### config.mk
export PLATFORM = asap7
export DESIGN_NAME = memory_port_arbiter_flat
export DESIGN_NICKNAME = d
export VERILOG_FILES = /design/src/rtl/memory_port_arbiter_pkg.sv /design/src/rtl/memory_port_arbiter_if.sv /design/src/rtl/memory_port_arbiter_rr_arbiter_2.sv /design/src/rtl/memory_port_arbiter.sv /design/src/flat_wrapper.sv
export SDC_FILE = /design/constraint.sdc
export NUM_CORES = 1
export LEC_CHECK = 0
export ABC_AREA = 0
export BUFFER_PORTS_ARGS = -buffer_cell BUFx4_ASAP7_75t_R
export CORE_UTILIZATION = 60
export CORNER = TC
export DETAILED_ROUTE_END_ITERATION = 16
export HOLD_SLACK_MARGIN = 15.0
export PLACE_DENSITY_LB_ADDON = 0.08
export SLEW_MARGIN = 20
export SYNTH_ARGS = -nofsm -noshare
export SYNTH_HDL_FRONTEND = slang
export SYNTH_HIERARCHICAL = 1
export SYNTH_MINIMUM_KEEP_SIZE = 0
export SYNTH_SLANG_ARGS = --single-unit
### constraint.sdc
# times in ps, capacitances in fF
create_clock -name clock -period 520 [get_ports clock]
set_clock_uncertainty 10 [all_clocks]
set_input_delay 0 -clock clock [delete_from_list [all_inputs] [get_ports clock]]
set_output_delay 0 -clock clock [all_outputs]
set_load 0.5 [all_outputs]
### src/rtl/memory_port_arbiter_pkg.sv
// Shared types for the instruction/data memory port arbiter:
// FSM state encoding, requester port IDs and operation encoding.
package memory_arbiter_pkg;

    typedef enum logic [1:0] {
        IDLE  = 2'b00,
        ISSUE = 2'b01,
        WAIT  = 2'b10
    } state_e;

    typedef enum logic {
        PORT_INSTR = 1'b0,
        PORT_DATA  = 1'b1
    } port_e;

    typedef enum logic {
        OP_READ  = 1'b0,
        OP_WRITE = 1'b1
    } op_e;

    // The requester that is not p; used for round-robin alternation.
    function automatic port_e other_port(input port_e p);
        return (p == PORT_INSTR) ? PORT_DATA : PORT_INSTR;
    endfunction

endpackage

### src/rtl/memory_port_arbiter_if.sv
// Command/response bus between the arbiter (master) and the shared
// single-port memory (slave).
interface memory_port_arbiter_if #(
    parameter int DATA_WIDTH   = 32,
    parameter int ADDRESS_BITS = 32
);
    localparam int NUM_BYTES = DATA_WIDTH / 8;

    logic                    mem_read;
    logic                    mem_write;
    logic [NUM_BYTES-1:0]    mem_byte_en;
    logic [ADDRESS_BITS-1:0] mem_address_in;
    logic [DATA_WIDTH-1:0]   mem_data_in;
    logic                    mem_ready;
    logic                    mem_valid;
    logic [DATA_WIDTH-1:0]   mem_data_out;

    modport master (
        output mem_read,
        output mem_write,
        output mem_byte_en,
        output mem_address_in,
        output mem_data_in,
        input  mem_ready,
        input  mem_valid,
        input  mem_data_out
    );

    modport slave (
        input  mem_read,
        input  mem_write,
        input  mem_byte_en,
        input  mem_address_in,
        input  mem_data_in,
        output mem_ready,
        output mem_valid,
        output mem_data_out
    );

endinterface

### src/rtl/memory_port_arbiter_rr_arbiter_2.sv
// Two-requester grant logic. Round-robin on ties (the port that did not
// win last time), or data-always-wins when FIXED_PRIORITY is set.
module rr_arbiter_2
    import memory_arbiter_pkg::*;
#(
    parameter int FIXED_PRIORITY = 0
)(
    input  logic  clock,
    input  logic  reset,
    input  logic  grant_en,
    input  logic  req_instr,
    input  logic  req_data,
    output logic  grant_valid,
    output port_e grant_port
);

    port_e last_grant_q;
    port_e last_grant_d;

    // Pick a winner and remember it whenever a grant is actually taken.
    always_comb begin
        grant_valid = grant_en && (req_instr || req_data);
        if (req_instr && req_data) begin
            grant_port = (FIXED_PRIORITY != 0) ? PORT_DATA : other_port(last_grant_q);
        end else if (req_data) begin
            grant_port = PORT_DATA;
        end else begin
            grant_port = PORT_INSTR;
        end
        last_grant_d = grant_valid ? grant_port : last_grant_q;
    end

    // Last-grant history; starts at DATA so the first tie goes to instruction.
    always_ff @(posedge clock or negedge reset) begin
        if (!reset) begin
            last_grant_q <= PORT_DATA;
        end else begin
            last_grant_q <= last_grant_d;
        end
    end

endmodule

### src/rtl/memory_port_arbiter.sv
// Shares one single-port memory between the instruction-fetch and data
// requesters. Each requester has a one-entry request register; one memory
// transaction is outstanding at a time, guarded by a response watchdog.
module memory_port_arbiter
    import memory_arbiter_pkg::*;
#(
    parameter int DATA_WIDTH     = 32,
    parameter int ADDRESS_BITS   = 32,
    parameter int FIXED_PRIORITY = 0,
    parameter int TIMEOUT_CYCLES = 1023
)(
    input  logic                      clock,
    input  logic                      reset,

    input  logic                      i_mem_read,
    input  logic [ADDRESS_BITS-1:0]   i_mem_address_in,
    output logic                      i_mem_ready,
    output logic                      i_mem_valid,
    output logic [DATA_WIDTH-1:0]     i_mem_data_out,
    output logic [ADDRESS_BITS-1:0]   i_mem_address_out,

    input  logic                      d_mem_read,
    input  logic                      d_mem_write,
    input  logic [DATA_WIDTH/8-1:0]   d_mem_byte_en,
    input  logic [ADDRESS_BITS-1:0]   d_mem_address_in,
    input  logic [DATA_WIDTH-1:0]     d_mem_data_in,
    output logic                      d_mem_ready,
    output logic                      d_mem_valid,
    output logic [DATA_WIDTH-1:0]     d_mem_data_out,
    output logic [ADDRESS_BITS-1:0]   d_mem_address_out,

    memory_port_arbiter_if.master     mem,

    output logic                      timeout_error
);

    localparam int NUM_BYTES = DATA_WIDTH / 8;
    localparam int CNT_W     = (TIMEOUT_CYCLES > 1) ? $clog2(TIMEOUT_CYCLES) : 1;

    typedef struct packed {
        op_e                     op;
        logic [NUM_BYTES-1:0]    byte_en;
        logic [ADDRESS_BITS-1:0] addr;
        logic [DATA_WIDTH-1:0]   data;
    } req_t;

    state_e                  state_q,      state_d;
    port_e                   grant_q,      grant_d;
    req_t                    i_req_q,      i_req_d;
    req_t                    d_req_q,      d_req_d;
    logic                    i_pending_q,  i_pending_d;
    logic                    d_pending_q,  d_pending_d;
    logic                    i_ready_q,    i_ready_d;
    logic                    d_ready_q,    d_ready_d;
    logic                    i_valid_q,    i_valid_d;
    logic                    d_valid_q,    d_valid_d;
    logic [DATA_WIDTH-1:0]   i_data_q,     i_data_d;
    logic [DATA_WIDTH-1:0]   d_data_q,     d_data_d;
    logic [ADDRESS_BITS-1:0] i_addr_out_q, i_addr_out_d;
    logic [ADDRESS_BITS-1:0] d_addr_out_q, d_addr_out_d;
    logic                    mem_read_q,   mem_read_d;
    logic                    mem_write_q,  mem_write_d;
    logic [NUM_BYTES-1:0]    mem_be_q,     mem_be_d;
    logic [ADDRESS_BITS-1:0] mem_addr_q,   mem_addr_d;
    logic [DATA_WIDTH-1:0]   mem_wdata_q,  mem_wdata_d;
    logic [CNT_W-1:0]        wait_cnt_q,   wait_cnt_d;
    logic                    timeout_q,    timeout_d;

    logic                    arb_valid;
    port_e                   arb_port;
    req_t                    sel_req;
    logic                    timeout_hit;
    logic                    rsp_done;
    logic [DATA_WIDTH-1:0]   rsp_data;

    rr_arbiter_2 #(
        .FIXED_PRIORITY (FIXED_PRIORITY)
    ) u_arb (
        .clock       (clock),
        .reset       (reset),
        .grant_en    (state_q == IDLE),
        .req_instr   (i_pending_q),
        .req_data    (d_pending_q),
        .grant_valid (arb_valid),
        .grant_port  (arb_port)
    );

    assign sel_req     = (arb_port == PORT_DATA) ? d_req_q : i_req_q;
    assign timeout_hit = (TIMEOUT_CYCLES != 0) &&
                         (wait_cnt_q == CNT_W'(TIMEOUT_CYCLES - 1));

    // Request capture, IDLE/ISSUE/WAIT sequencing, watchdog and response steering.
    always_comb begin
        // NOTE: every variable gets a default before any branch; a path that
        // skipped an assignment would otherwise infer a latch.
        state_d      = state_q;
        grant_d      = grant_q;
        i_req_d      = i_req_q;
        d_req_d      = d_req_q;
        i_pending_d  = i_pending_q;
        d_pending_d  = d_pending_q;
        i_valid_d    = 1'b0;
        d_valid_d    = 1'b0;
        i_data_d     = i_data_q;
        d_data_d     = d_data_q;
        i_addr_out_d = i_addr_out_q;
        d_addr_out_d = d_addr_out_q;
        mem_read_d   = mem_read_q;
        mem_write_d  = mem_write_q;
        mem_be_d     = mem_be_q;
        mem_addr_d   = mem_addr_q;
        mem_wdata_d  = mem_wdata_q;
        wait_cnt_d   = wait_cnt_q;
        timeout_d    = timeout_q;
        rsp_done     = 1'b0;
        rsp_data     = '0;

        // Capture into an empty request register; ready is registered, so
        // acceptance never feeds back combinationally into ready.
        if (i_mem_read && i_ready_q) begin
            i_req_d.op      = OP_READ;
            i_req_d.byte_en = '0;
            i_req_d.addr    = i_mem_address_in;
            i_req_d.data    = '0;
            i_pending_d     = 1'b1;
        end
        if ((d_mem_read || d_mem_write) && d_ready_q) begin
            d_req_d.op      = d_mem_write ? OP_WRITE : OP_READ;
            d_req_d.byte_en = d_mem_byte_en;
            d_req_d.addr    = d_mem_address_in;
            d_req_d.data    = d_mem_data_in;
            d_pending_d     = 1'b1;
        end

        case (state_q)
            IDLE: begin
                if (arb_valid) begin
                    grant_d     = arb_port;
                    state_d     = ISSUE;
                    mem_read_d  = (sel_req.op == OP_READ);
                    mem_write_d = (sel_req.op == OP_WRITE);
                    mem_addr_d  = sel_req.addr;
                    mem_be_d    = (sel_req.op == OP_WRITE) ? sel_req.byte_en : '0;
                    mem_wdata_d = (sel_req.op == OP_WRITE) ? sel_req.data : '0;
                end
            end
            ISSUE: begin
                if (mem.mem_ready) begin
                    mem_read_d  = 1'b0;
                    mem_write_d = 1'b0;
                    mem_be_d    = '0;
                    mem_addr_d  = '0;
                    mem_wdata_d = '0;
                    wait_cnt_d  = '0;
                    state_d     = WAIT;
                end
            end
            WAIT: begin
                if (mem.mem_valid) begin
                    rsp_done = 1'b1;
                    rsp_data = mem.mem_data_out;
                end else if (timeout_hit) begin
                    rsp_done  = 1'b1;
                    rsp_data  = '0;
                    timeout_d = 1'b1;
                end else begin
                    wait_cnt_d = wait_cnt_q + CNT_W'(1);
                end
            end
            default: state_d = IDLE;
        endcase

        // Response goes to whichever port owns the outstanding transaction.
        if (rsp_done) begin
            state_d = IDLE;
            if (grant_q == PORT_DATA) begin
                d_valid_d    = 1'b1;
                d_data_d     = rsp_data;
                d_addr_out_d = d_req_q.addr;
                d_pending_d  = 1'b0;
            end else begin
                i_valid_d    = 1'b1;
                i_data_d     = rsp_data;
                i_addr_out_d = i_req_q.addr;
                i_pending_d  = 1'b0;
            end
        end

        i_ready_d = !i_pending_d;
        d_ready_d = !d_pending_d;
    end

    // All state and registered outputs; reset discards any transaction in flight.
    always_ff @(posedge clock or negedge reset) begin
        if (!reset) begin
            state_q      <= IDLE;
            grant_q      <= PORT_INSTR;
            i_req_q      <= '0;
            d_req_q      <= '0;
            i_pending_q  <= 1'b0;
            d_pending_q  <= 1'b0;
            i_ready_q    <= 1'b1;
            d_ready_q    <= 1'b1;
            i_valid_q    <= 1'b0;
            d_valid_q    <= 1'b0;
            i_data_q     <= '0;
            d_data_q     <= '0;
            i_addr_out_q <= '0;
            d_addr_out_q <= '0;
            mem_read_q   <= 1'b0;
            mem_write_q  <= 1'b0;
            mem_be_q     <= '0;
            mem_addr_q   <= '0;
            mem_wdata_q  <= '0;
            wait_cnt_q   <= '0;
            timeout_q    <= 1'b0;
        end else begin
            // NOTE: non-blocking assignments so every flop samples the values
            // from before this edge, independent of statement order.
            state_q      <= state_d;
            grant_q      <= grant_d;
            i_req_q      <= i_req_d;
            d_req_q      <= d_req_d;
            i_pending_q  <= i_pending_d;
            d_pending_q  <= d_pending_d;
            i_ready_q    <= i_ready_d;
            d_ready_q    <= d_ready_d;
            i_valid_q    <= i_valid_d;
            d_valid_q    <= d_valid_d;
            i_data_q     <= i_data_d;
            d_data_q     <= d_data_d;
            i_addr_out_q <= i_addr_out_d;
            d_addr_out_q <= d_addr_out_d;
            mem_read_q   <= mem_read_d;
            mem_write_q  <= mem_write_d;
            mem_be_q     <= mem_be_d;
            mem_addr_q   <= mem_addr_d;
            mem_wdata_q  <= mem_wdata_d;
            wait_cnt_q   <= wait_cnt_d;
            timeout_q    <= timeout_d;
        end
    end

    assign i_mem_ready       = i_ready_q;
    assign i_mem_valid       = i_valid_q;
    assign i_mem_data_out    = i_data_q;
    assign i_mem_address_out = i_addr_out_q;
    assign d_mem_ready       = d_ready_q;
    assign d_mem_valid       = d_valid_q;
    assign d_mem_data_out    = d_data_q;
    assign d_mem_address_out = d_addr_out_q;
    assign mem.mem_read       = mem_read_q;
    assign mem.mem_write      = mem_write_q;
    assign mem.mem_byte_en    = mem_be_q;
    assign mem.mem_address_in = mem_addr_q;
    assign mem.mem_data_in    = mem_wdata_q;
    assign timeout_error     = timeout_q;

endmodule

### src/flat_wrapper.sv
// flat-port wrapper written by rule: the top's interface ports become plain ports
module memory_port_arbiter_flat import memory_arbiter_pkg::*;
#(
    parameter int DATA_WIDTH     = 32,
    parameter int ADDRESS_BITS   = 32,
    parameter int FIXED_PRIORITY = 0,
    parameter int TIMEOUT_CYCLES = 1023
)
  (clock, reset, i_mem_read, i_mem_address_in, i_mem_ready, i_mem_valid, i_mem_data_out, i_mem_address_out, d_mem_read, d_mem_write, d_mem_byte_en, d_mem_address_in, d_mem_data_in, d_mem_ready, d_mem_valid, d_mem_data_out, d_mem_address_out, timeout_error, mem_mem_read, mem_mem_write, mem_mem_byte_en, mem_mem_address_in, mem_mem_data_in, mem_mem_ready, mem_mem_valid, mem_mem_data_out);
  memory_port_arbiter_if #(.DATA_WIDTH(DATA_WIDTH), .ADDRESS_BITS(ADDRESS_BITS)) mem_i ();
  input  logic clock;
  input  logic reset;
  input  logic i_mem_read;
  input  logic [ADDRESS_BITS-1:0] i_mem_address_in;
  output logic i_mem_ready;
  output logic i_mem_valid;
  output logic [DATA_WIDTH-1:0] i_mem_data_out;
  output logic [ADDRESS_BITS-1:0] i_mem_address_out;
  input  logic d_mem_read;
  input  logic d_mem_write;
  input  logic [DATA_WIDTH/8-1:0] d_mem_byte_en;
  input  logic [ADDRESS_BITS-1:0] d_mem_address_in;
  input  logic [DATA_WIDTH-1:0] d_mem_data_in;
  output logic d_mem_ready;
  output logic d_mem_valid;
  output logic [DATA_WIDTH-1:0] d_mem_data_out;
  output logic [ADDRESS_BITS-1:0] d_mem_address_out;
  output logic timeout_error;
  output wire logic [$bits(mem_i.mem_read)-1:0] mem_mem_read;
  output wire logic [$bits(mem_i.mem_write)-1:0] mem_mem_write;
  output wire logic [$bits(mem_i.mem_byte_en)-1:0] mem_mem_byte_en;
  output wire logic [$bits(mem_i.mem_address_in)-1:0] mem_mem_address_in;
  output wire logic [$bits(mem_i.mem_data_in)-1:0] mem_mem_data_in;
  input wire logic [$bits(mem_i.mem_ready)-1:0] mem_mem_ready;
  input wire logic [$bits(mem_i.mem_valid)-1:0] mem_mem_valid;
  input wire logic [$bits(mem_i.mem_data_out)-1:0] mem_mem_data_out;
  assign mem_mem_read = mem_i.mem_read;
  assign mem_mem_write = mem_i.mem_write;
  assign mem_mem_byte_en = mem_i.mem_byte_en;
  assign mem_mem_address_in = mem_i.mem_address_in;
  assign mem_mem_data_in = mem_i.mem_data_in;
  assign mem_i.mem_ready = mem_mem_ready;
  assign mem_i.mem_valid = mem_mem_valid;
  assign mem_i.mem_data_out = mem_mem_data_out;
  memory_port_arbiter #(.DATA_WIDTH(DATA_WIDTH), .ADDRESS_BITS(ADDRESS_BITS), .FIXED_PRIORITY(FIXED_PRIORITY), .TIMEOUT_CYCLES(TIMEOUT_CYCLES)) u_core (.clock(clock), .reset(reset), .i_mem_read(i_mem_read), .i_mem_address_in(i_mem_address_in), .i_mem_ready(i_mem_ready), .i_mem_valid(i_mem_valid), .i_mem_data_out(i_mem_data_out), .i_mem_address_out(i_mem_address_out), .d_mem_read(d_mem_read), .d_mem_write(d_mem_write), .d_mem_byte_en(d_mem_byte_en), .d_mem_address_in(d_mem_address_in), .d_mem_data_in(d_mem_data_in), .d_mem_ready(d_mem_ready), .d_mem_valid(d_mem_valid), .d_mem_data_out(d_mem_data_out), .d_mem_address_out(d_mem_address_out), .mem(mem_i), .timeout_error(timeout_error));
endmodule
==> flow_summary_export.csv, run 1 <==
group,metric,value,unit
floorplanning,dieArea,420,um2
floorplanning,die_w,20.5,um
drt,drcViolationCount,0,
clock_tree,path_clk_slew,17,ps
critical_path,end_kind,"register",
critical_path,cp_top_family,"simple AND/OR/NAND/NOR gates",
floorplanning,dieHeight,20.5,um
grt,grt_start_max_net_pins,134,
synth,syn-instance-count,1296,
floorplanning,core_area,338,um2
clock_tree,cts_tree,"done",
synth,ys_seq_area_share,59.1,%
drt,ant_nets,0,
min_path,hold_class,"input pin to async pin",
clock_tree,clock-root-buffer,"BUFx4",
sta,min_period_over_period,86.8,%
clock_tree,clock_sinks,320,
final_layout,area_delta_synth_final,57.8,%
critical_path,cpMaxStageDelayCell,"DFFASRHQNx1",
drt,drt_first_pass_iters,4,
final_layout,antennaDiodeCount,0,
clock_tree,numCtsBuffers,38,
sta,setup_viol,0,
critical_path,cp.arrival,517,ps
floorplanning,rows,68,
drt,m3WireLength,4.49,mm
synth,synth_cell_types,30,
grt,grt_pass1_wl,9.25,mm
drt,wl_per_cell,2.95,um
final_layout,drive_gt1_share,50.6,%
final_layout,num-nets-final,2898,
run,maxCapViolations,0,
critical_path,crit_path_start_kind,"register",
critical_path,cp_max_fo,34,
clock_tree,ctsLongestPathBuffers,3,
place,port_buffers,341,
grt,groute.usage.overall,17.7,%
critical_path,critPathBufInv,2,
synth,synth_comb_area_leader,"compound AO/OA/AOI/OAI gates",
clock_tree,clk_latency,100,ps
pwr,peakVddDrop,5340,uV
clock_tree,htree_levels,2,
critical_path,worstReg2RegStart,"u_core/wait_cnt_q[6]",
critical_path,crit_chain,"OR4x1 -> OR4x1 -> OA21x2 -> OR2x2 -> INVx8 -> AO21x1 -> BUFx2",
floorplanning,io_pins,342,
synth,synth_compound_area_share,21.3,%
sta,slew_viol_final,0,
drt,viasPerCell,7.57,
critical_path,worst-setup-path-type,"register to register",
critical_path,cp_common_cell,"OR4x1",
synth,synth_xor_area_share,0,%
floorplanning,start_util,60.7,%
sta,min_period,452,ps
synth,ys_ff_latch,320,
drt,wirelength,8.63,mm
synth,synth_area,205,um2
sta,grt_setup_unrepaired,"no",
sta,hold-worst-slack,21.1,ps
critical_path,cp_data_required_time,586,ps
pwr,power_leakage,237,nW
critical_path,max_stage_delay,81,ps
critical_path,crit_path_start,"u_core/wait_cnt_q[6]",
synth,yosysTopAreaCell,"DFFASRHQNx1",
sta,slew_headroom,28.2,%
synth,synth_area_leaders,"DFFASRHQNx1 59%, AO21x1 5.8%, INVx1 5.4%",
synth,synth-simple-area-share,10.4,%
grt,grt_overflow,0,
place,globalplace.congestion,0.592,
final_layout,layout_common_cells,"836 x BUFx2, 345 x BUFx4, 320 x DFFASRHQNx1, 320 x TIEHIx1, 253 x INVx1",
sta,tns,0,ps
final_layout,final_common_cell,"BUFx2",
run_status,outcome,"completed",
synth,synth_top_area_share,59.1,%
pwr,power_density,12700,nW/um2
drt,route.m4.wl,1.55,mm
synth,ys_warn_count,34,
place,dp_hpwl,3.29,mm
drt,first_iter_violations,735,
synth,avgSynthCellArea,0.158,um2
drt,wl_m2,1.83,mm
drt,route.vias.total,22100,
grt,grt_pass1_vias,16500,
sta,tightest_slew,230,ps
synth,synth_fa_ha_area_share,0,%
sta,clock.fmax,2210,MHz
sta,finalHoldViolCount,0,
## cell usage after synthesis
| master | n |
|---|---|
| AND2x2 | 8 |
| AND3x1 | 35 |
| AND4x1 | 1 |
| AO21x1 | 135 |
| AO221x1 | 1 |
| AO22x1 | 35 |
| AO22x2 | 29 |
| AOI21x1 | 34 |
| BUFx12f | 3 |
| BUFx2 | 67 |
| BUFx3 | 2 |
| BUFx4f | 3 |
| BUFx6f | 8 |
| DFFASRHQNx1 | 320 |
| INVx1 | 253 |
| INVx3 | 1 |
| INVx8 | 1 |
| NAND2x1 | 46 |
| NAND2x2 | 1 |
| NOR2x1 | 105 |
| OA211x2 | 40 |
| OA21x2 | 72 |
| OAI21x1 | 4 |
| OAI22x1 | 45 |
| OR2x2 | 2 |
| OR2x6 | 1 |
| OR3x1 | 38 |
| OR4x1 | 3 |
| OR5x1 | 1 |
| TIEHIx1 | 2 |
## timing repair
action | CTS | global route
hold buffers | 421 | 405
hold endpoints to repair | 419 | 127
setup buffers | 0 | 0
endpoints found under the setup margin | 0 | 0
## state kept, by name (all words and copies together) (netlist names), 2 cells and up
name / cells
u_core/d_mem_address_out: 32
u_core/mem.mem_address_in: 32
u_core/mem.mem_data_in: 32
u_core/state_q: 2
u_core/i_mem_address_out: 32
u_core/i_mem_data_out: 32
u_core/d_req_q: 69
u_core/wait_cnt_q: 10
u_core/i_req_q: 32
u_core/d_mem_data_out: 32
u_core/mem.mem_byte_en: 4
## metal layers
metal,up-vias,GRT usage (%),part of all wire (%)
M3,3556,38.2,52
M2,11100,36.6,21
M5,18,6.52,8.5
M6,4,0,0.16
M4,666,5.73,18
M1,6807,-,-
M7,-,0.150,0.12
## power breakdown
group | switching, mW | total, mW | internal [mW]
Combinational | 0.940 | 2.01 | 1.07
Clock | 0.282 | 0.637 | 0.355
Sequential | 0.280 | 1.47 | 1.19
Total | 1.50 | 4.12 | 2.62
## worst register-to-register path, stage delays in order (launching register included)
cell	delay (ps)
DFFASRHQNx1	81
OR4x1	57
OR4x1	47
OA21x2	38
OR2x2	76
INVx8	67
AO21x1	37
BUFx2	19
## final timing paths
kind | end | slack, ps | cells after the start
min | u_core/i_mem_address_out[20] | 21 | 7
max in group asynchronous | u_core/u_arb/last_grant_q | 312 | 8
min reg2reg | u_core/mem.mem_data_in[2] | 46 | 1
min in group clock | u_core/i_req_q[36] | 22 | 6
max reg2reg | u_core/d_mem_ready | 68 | 7
max | u_core/d_mem_ready | 68 | 7
## kinds of logic after synthesis
family | after synthesis
AO/OA/AOI/OAI | 395
other | 2
buffers and inverters | 338
flip-flops | 320
AND/OR/NAND/NOR | 241
## area by class of cell
cell class | instances | area, um2
sequential | 320 | 121
fill | 637 | 14.4
tie | 320 | 14.0
multi-input combinational | 636 | 65.1
tap | 136 | 3.97
timing repair buffer | 1188 | 98.1
inverter | 255 | 11.3
clock buffer | 64 | 9.83
clock inverter | 1 | 0.0729
## per-stage QoR
stage               std cells  cell area (um2)  power (mW)  utilization (%)  setup slack, ps
floorplan                1614              219        2.45                -              201
global placement         2023              252        2.97             74.6              119
detailed placement       2026              253        3.00             74.7              116
CTS                      2512              293        3.76             86.8              110
global route             2920              324        4.16             95.7             69.8
finish                   2920              324        4.12             95.7             68.4
(Power assumes the default switching activity.)
==> run 2, diff against run 1 <==
--- a/config.mk
+++ b/config.mk
@@ -7,12 +7,15 @@
 export LEC_CHECK = 0
 export ABC_AREA = 0
 export BUFFER_PORTS_ARGS = -buffer_cell BUFx4_ASAP7_75t_R
-export CORE_UTILIZATION = 60
+export CAP_MARGIN = 15
+export CELL_PAD_IN_SITES_DETAIL_PLACEMENT = 0
+export CELL_PAD_IN_SITES_GLOBAL_PLACEMENT = 2
+export CORE_UTILIZATION = 40
 export CORNER = TC
 export DETAILED_ROUTE_END_ITERATION = 16
 export HOLD_SLACK_MARGIN = 15.0
 export PLACE_DENSITY_LB_ADDON = 0.08
-export SLEW_MARGIN = 20
+export SLEW_MARGIN = 5
 export SYNTH_ARGS = -nofsm -noshare
 export SYNTH_HDL_FRONTEND = slang
 export SYNTH_HIERARCHICAL = 1
==> flow_summary_export.csv, run 2 (same netlist as run 1, synthesis figures left out) <==
group,metric,value,unit
run_status,outcome,"completed",
pwr,power_density,12000,nW/um2
critical_path,cp_max_fo,34,
final_layout,n_fill_cell,2601,
clock_tree,cts_tree,"done",
place,place_ws,71.5,ps
run,maxCapViolations,0,
final_layout,layout_common_cells,"828 x BUFx2, 340 x BUFx4, 320 x DFFASRHQNx1, 320 x TIEHIx1, 253 x INVx1",
pwr,peakVddDrop,5820,uV
place,globalplace.congestion,0.552,
floorplanning,dieHeight,24.6,um
grt,grt_pass1_wl,8.51,mm
pwr,power_leakage,233,nW
floorplanning,rows,83,
clock_tree,htree_levels,1,
clock_tree,postCtsSetupRepairBufs,0,
drt,ant_nets,0,
final_layout,drive_gt1_share,49.9,%
final_layout,antennaDiodeCount,0,
floorplanning,start_util,40.6,%
grt,grt_pass1_vias,15000,
floorplanning,core_area,506,um2
sta,tns,0,ps
clock_tree,numCtsBuffers,19,
critical_path,cp_top_family,"simple AND/OR/NAND/NOR gates",
final_layout,top_register,"u_core/d_req_q",
drt,route.vias.total,18100,
place,port_buffers,341,
clock_tree,clock-root-buffer,"BUFx8",
clock_tree,ctsLongestPathBuffers,3,
final_layout,final_common_cell,"BUFx2",
sta,finalHoldViolCount,0,
floorplanning,io_pins,342,
clock_tree,clock_sinks,320,
grt,grt_overflow,0,
grt,grt_start_max_net_pins,109,
sta,slew_viol_final,0,
drt,drcViolationCount,0,
critical_path,critPathBufInv,2,
critical_path,cp.arrival,538,ps
final_layout,ff_latch_area,121,um2
critical_path,cp_data_required_time,578,ps
sta,min_period_over_period,92.3,%
final_layout,largest_register_ffs,69,
drt,drt_first_pass_iters,4,
sta,tightest_slew,278,ps
sta,setup_viol,0,
drt,wl_per_cell,2.06,um
clock_tree,path_clk_slew,17,ps
critical_path,crit_chain,"OR4x1 -> OR4x1 -> OA21x2 -> OR2x2 -> INVx8 -> AO21x1 -> BUFx2",
drt,wirelength,5.99,mm
floorplanning,dieArea,607,um2
sta,min_period,480,ps
place,dp_hpwl,3.66,mm
final_layout,area_delta_synth_final,56.5,%
critical_path,cpMaxStageDelayCell,"OR2x2",
final_layout,num-nets-final,2872,
sta,finalWorstSetupSlack,40.1,ps
critical_path,end_kind,"register",
sta,clock.fmax,2080,MHz
min_path,hold_class,"input pin to register",
drt,viasPerCell,6.22,
critical_path,worst-setup-path-type,"register to register",
sta,slew_headroom,13.1,%
floorplanning,die_w,24.6,um
critical_path,cp_common_cell,"OR4x1",
final_layout,multi_input_area,65.1,um2
grt,groute.usage.overall,10.9,%
drt,first_iter_violations,340,
clock_tree,clk_latency,91,ps
sta,grt_setup_unrepaired,"no",
pwr,power.total,3.84,mW
critical_path,max_stage_delay,91,ps
critical_path,crit_path_start_kind,"register",
-- run 2: stage by stage --
| step | util (%) | std cells | hold slack (ps) | instance area (um2) |
|---|---|---|---|---|
| final | 63.5 | 2912 | 20.0 | 321 |
| after global routing | 63.5 | 2912 | 18.0 | 321 |
| after CTS | 57.6 | 2505 | -73.9 | 291 |
| after detailed placement | 50.0 | 2053 | 9.75 | 253 |
| after global placement | 50.0 | 2053 | 8.82 | 253 |
| after floorplan | - | 1614 | -36.7 | 219 |
-- run 2: cell type report --
cell class	count	share of cell area [%]
Inverter	255	3.51
Clock inverter	4	0.141
Sequential cell	320	37.8
Tie cell	320	4.36
Tap cell	166	1.51
Timing Repair Buffer	1181	30.1
Clock buffer	30	2.27
Multi-Input combinational cell	636	20.3
-- run 2: metal layers --
| metal | up-vias | GRT usage [%] | wire [um] |
|---|---|---|---|
| M3 | 1142 | 21.8 | 3000 |
| M2 | 10000 | 25.7 | 2230 |
| M1 | 6743 | - | - |
| M7 | - | 0 | 0 |
| M5 | 0 | 3.26 | 217 |
| M4 | 219 | 2.90 | 534 |
| M6 | 0 | 0 | 0 |
-- run 2: what timing repair did --
| action | in CTS | in global routing |
|---|---|---|
| hold buffers | 418 | 407 |
| hold endpoints to repair | 373 | 107 |
| setup endpoints to repair | 0 | 0 |
-- run 2: path summary, 6_finish.rpt --
| kind | cells past startpoint | slack (ps) | startpoint | end |
|---|---|---|---|---|
| worst max-delay path | 7 | 40 | u_core/wait_cnt_q[4] | u_core/d_mem_ready |
| worst min-delay path | 8 | 20 | mem_mem_ready | u_core/state_q[0] |
| worst max register to register | 7 | 40 | u_core/wait_cnt_q[4] | u_core/d_mem_ready |
| worst min register to register | 1 | 44 | u_core/d_req_q[64] | u_core/mem.mem_byte_en[0] |
| max in group asynchronous | 7 | 314 | reset | u_core/i_mem_ready |
| min in group asynchronous | 7 | 31 | reset | u_core/mem.mem_data_in[11] |
-- run 2: worst min-delay path, stage by stage --
cell and delay, ps:
BUFx2 14, BUFx2 17, BUFx2 17, BUFx4 23, BUFx2 17, BUFx2 19
OAI21x1 8, BUFx2 18
-- run 2: where the power goes --
part           switching (mW)  internal (mW)
clock                   0.262          0.295
combinational           0.803           1.06
sequential              0.227           1.19
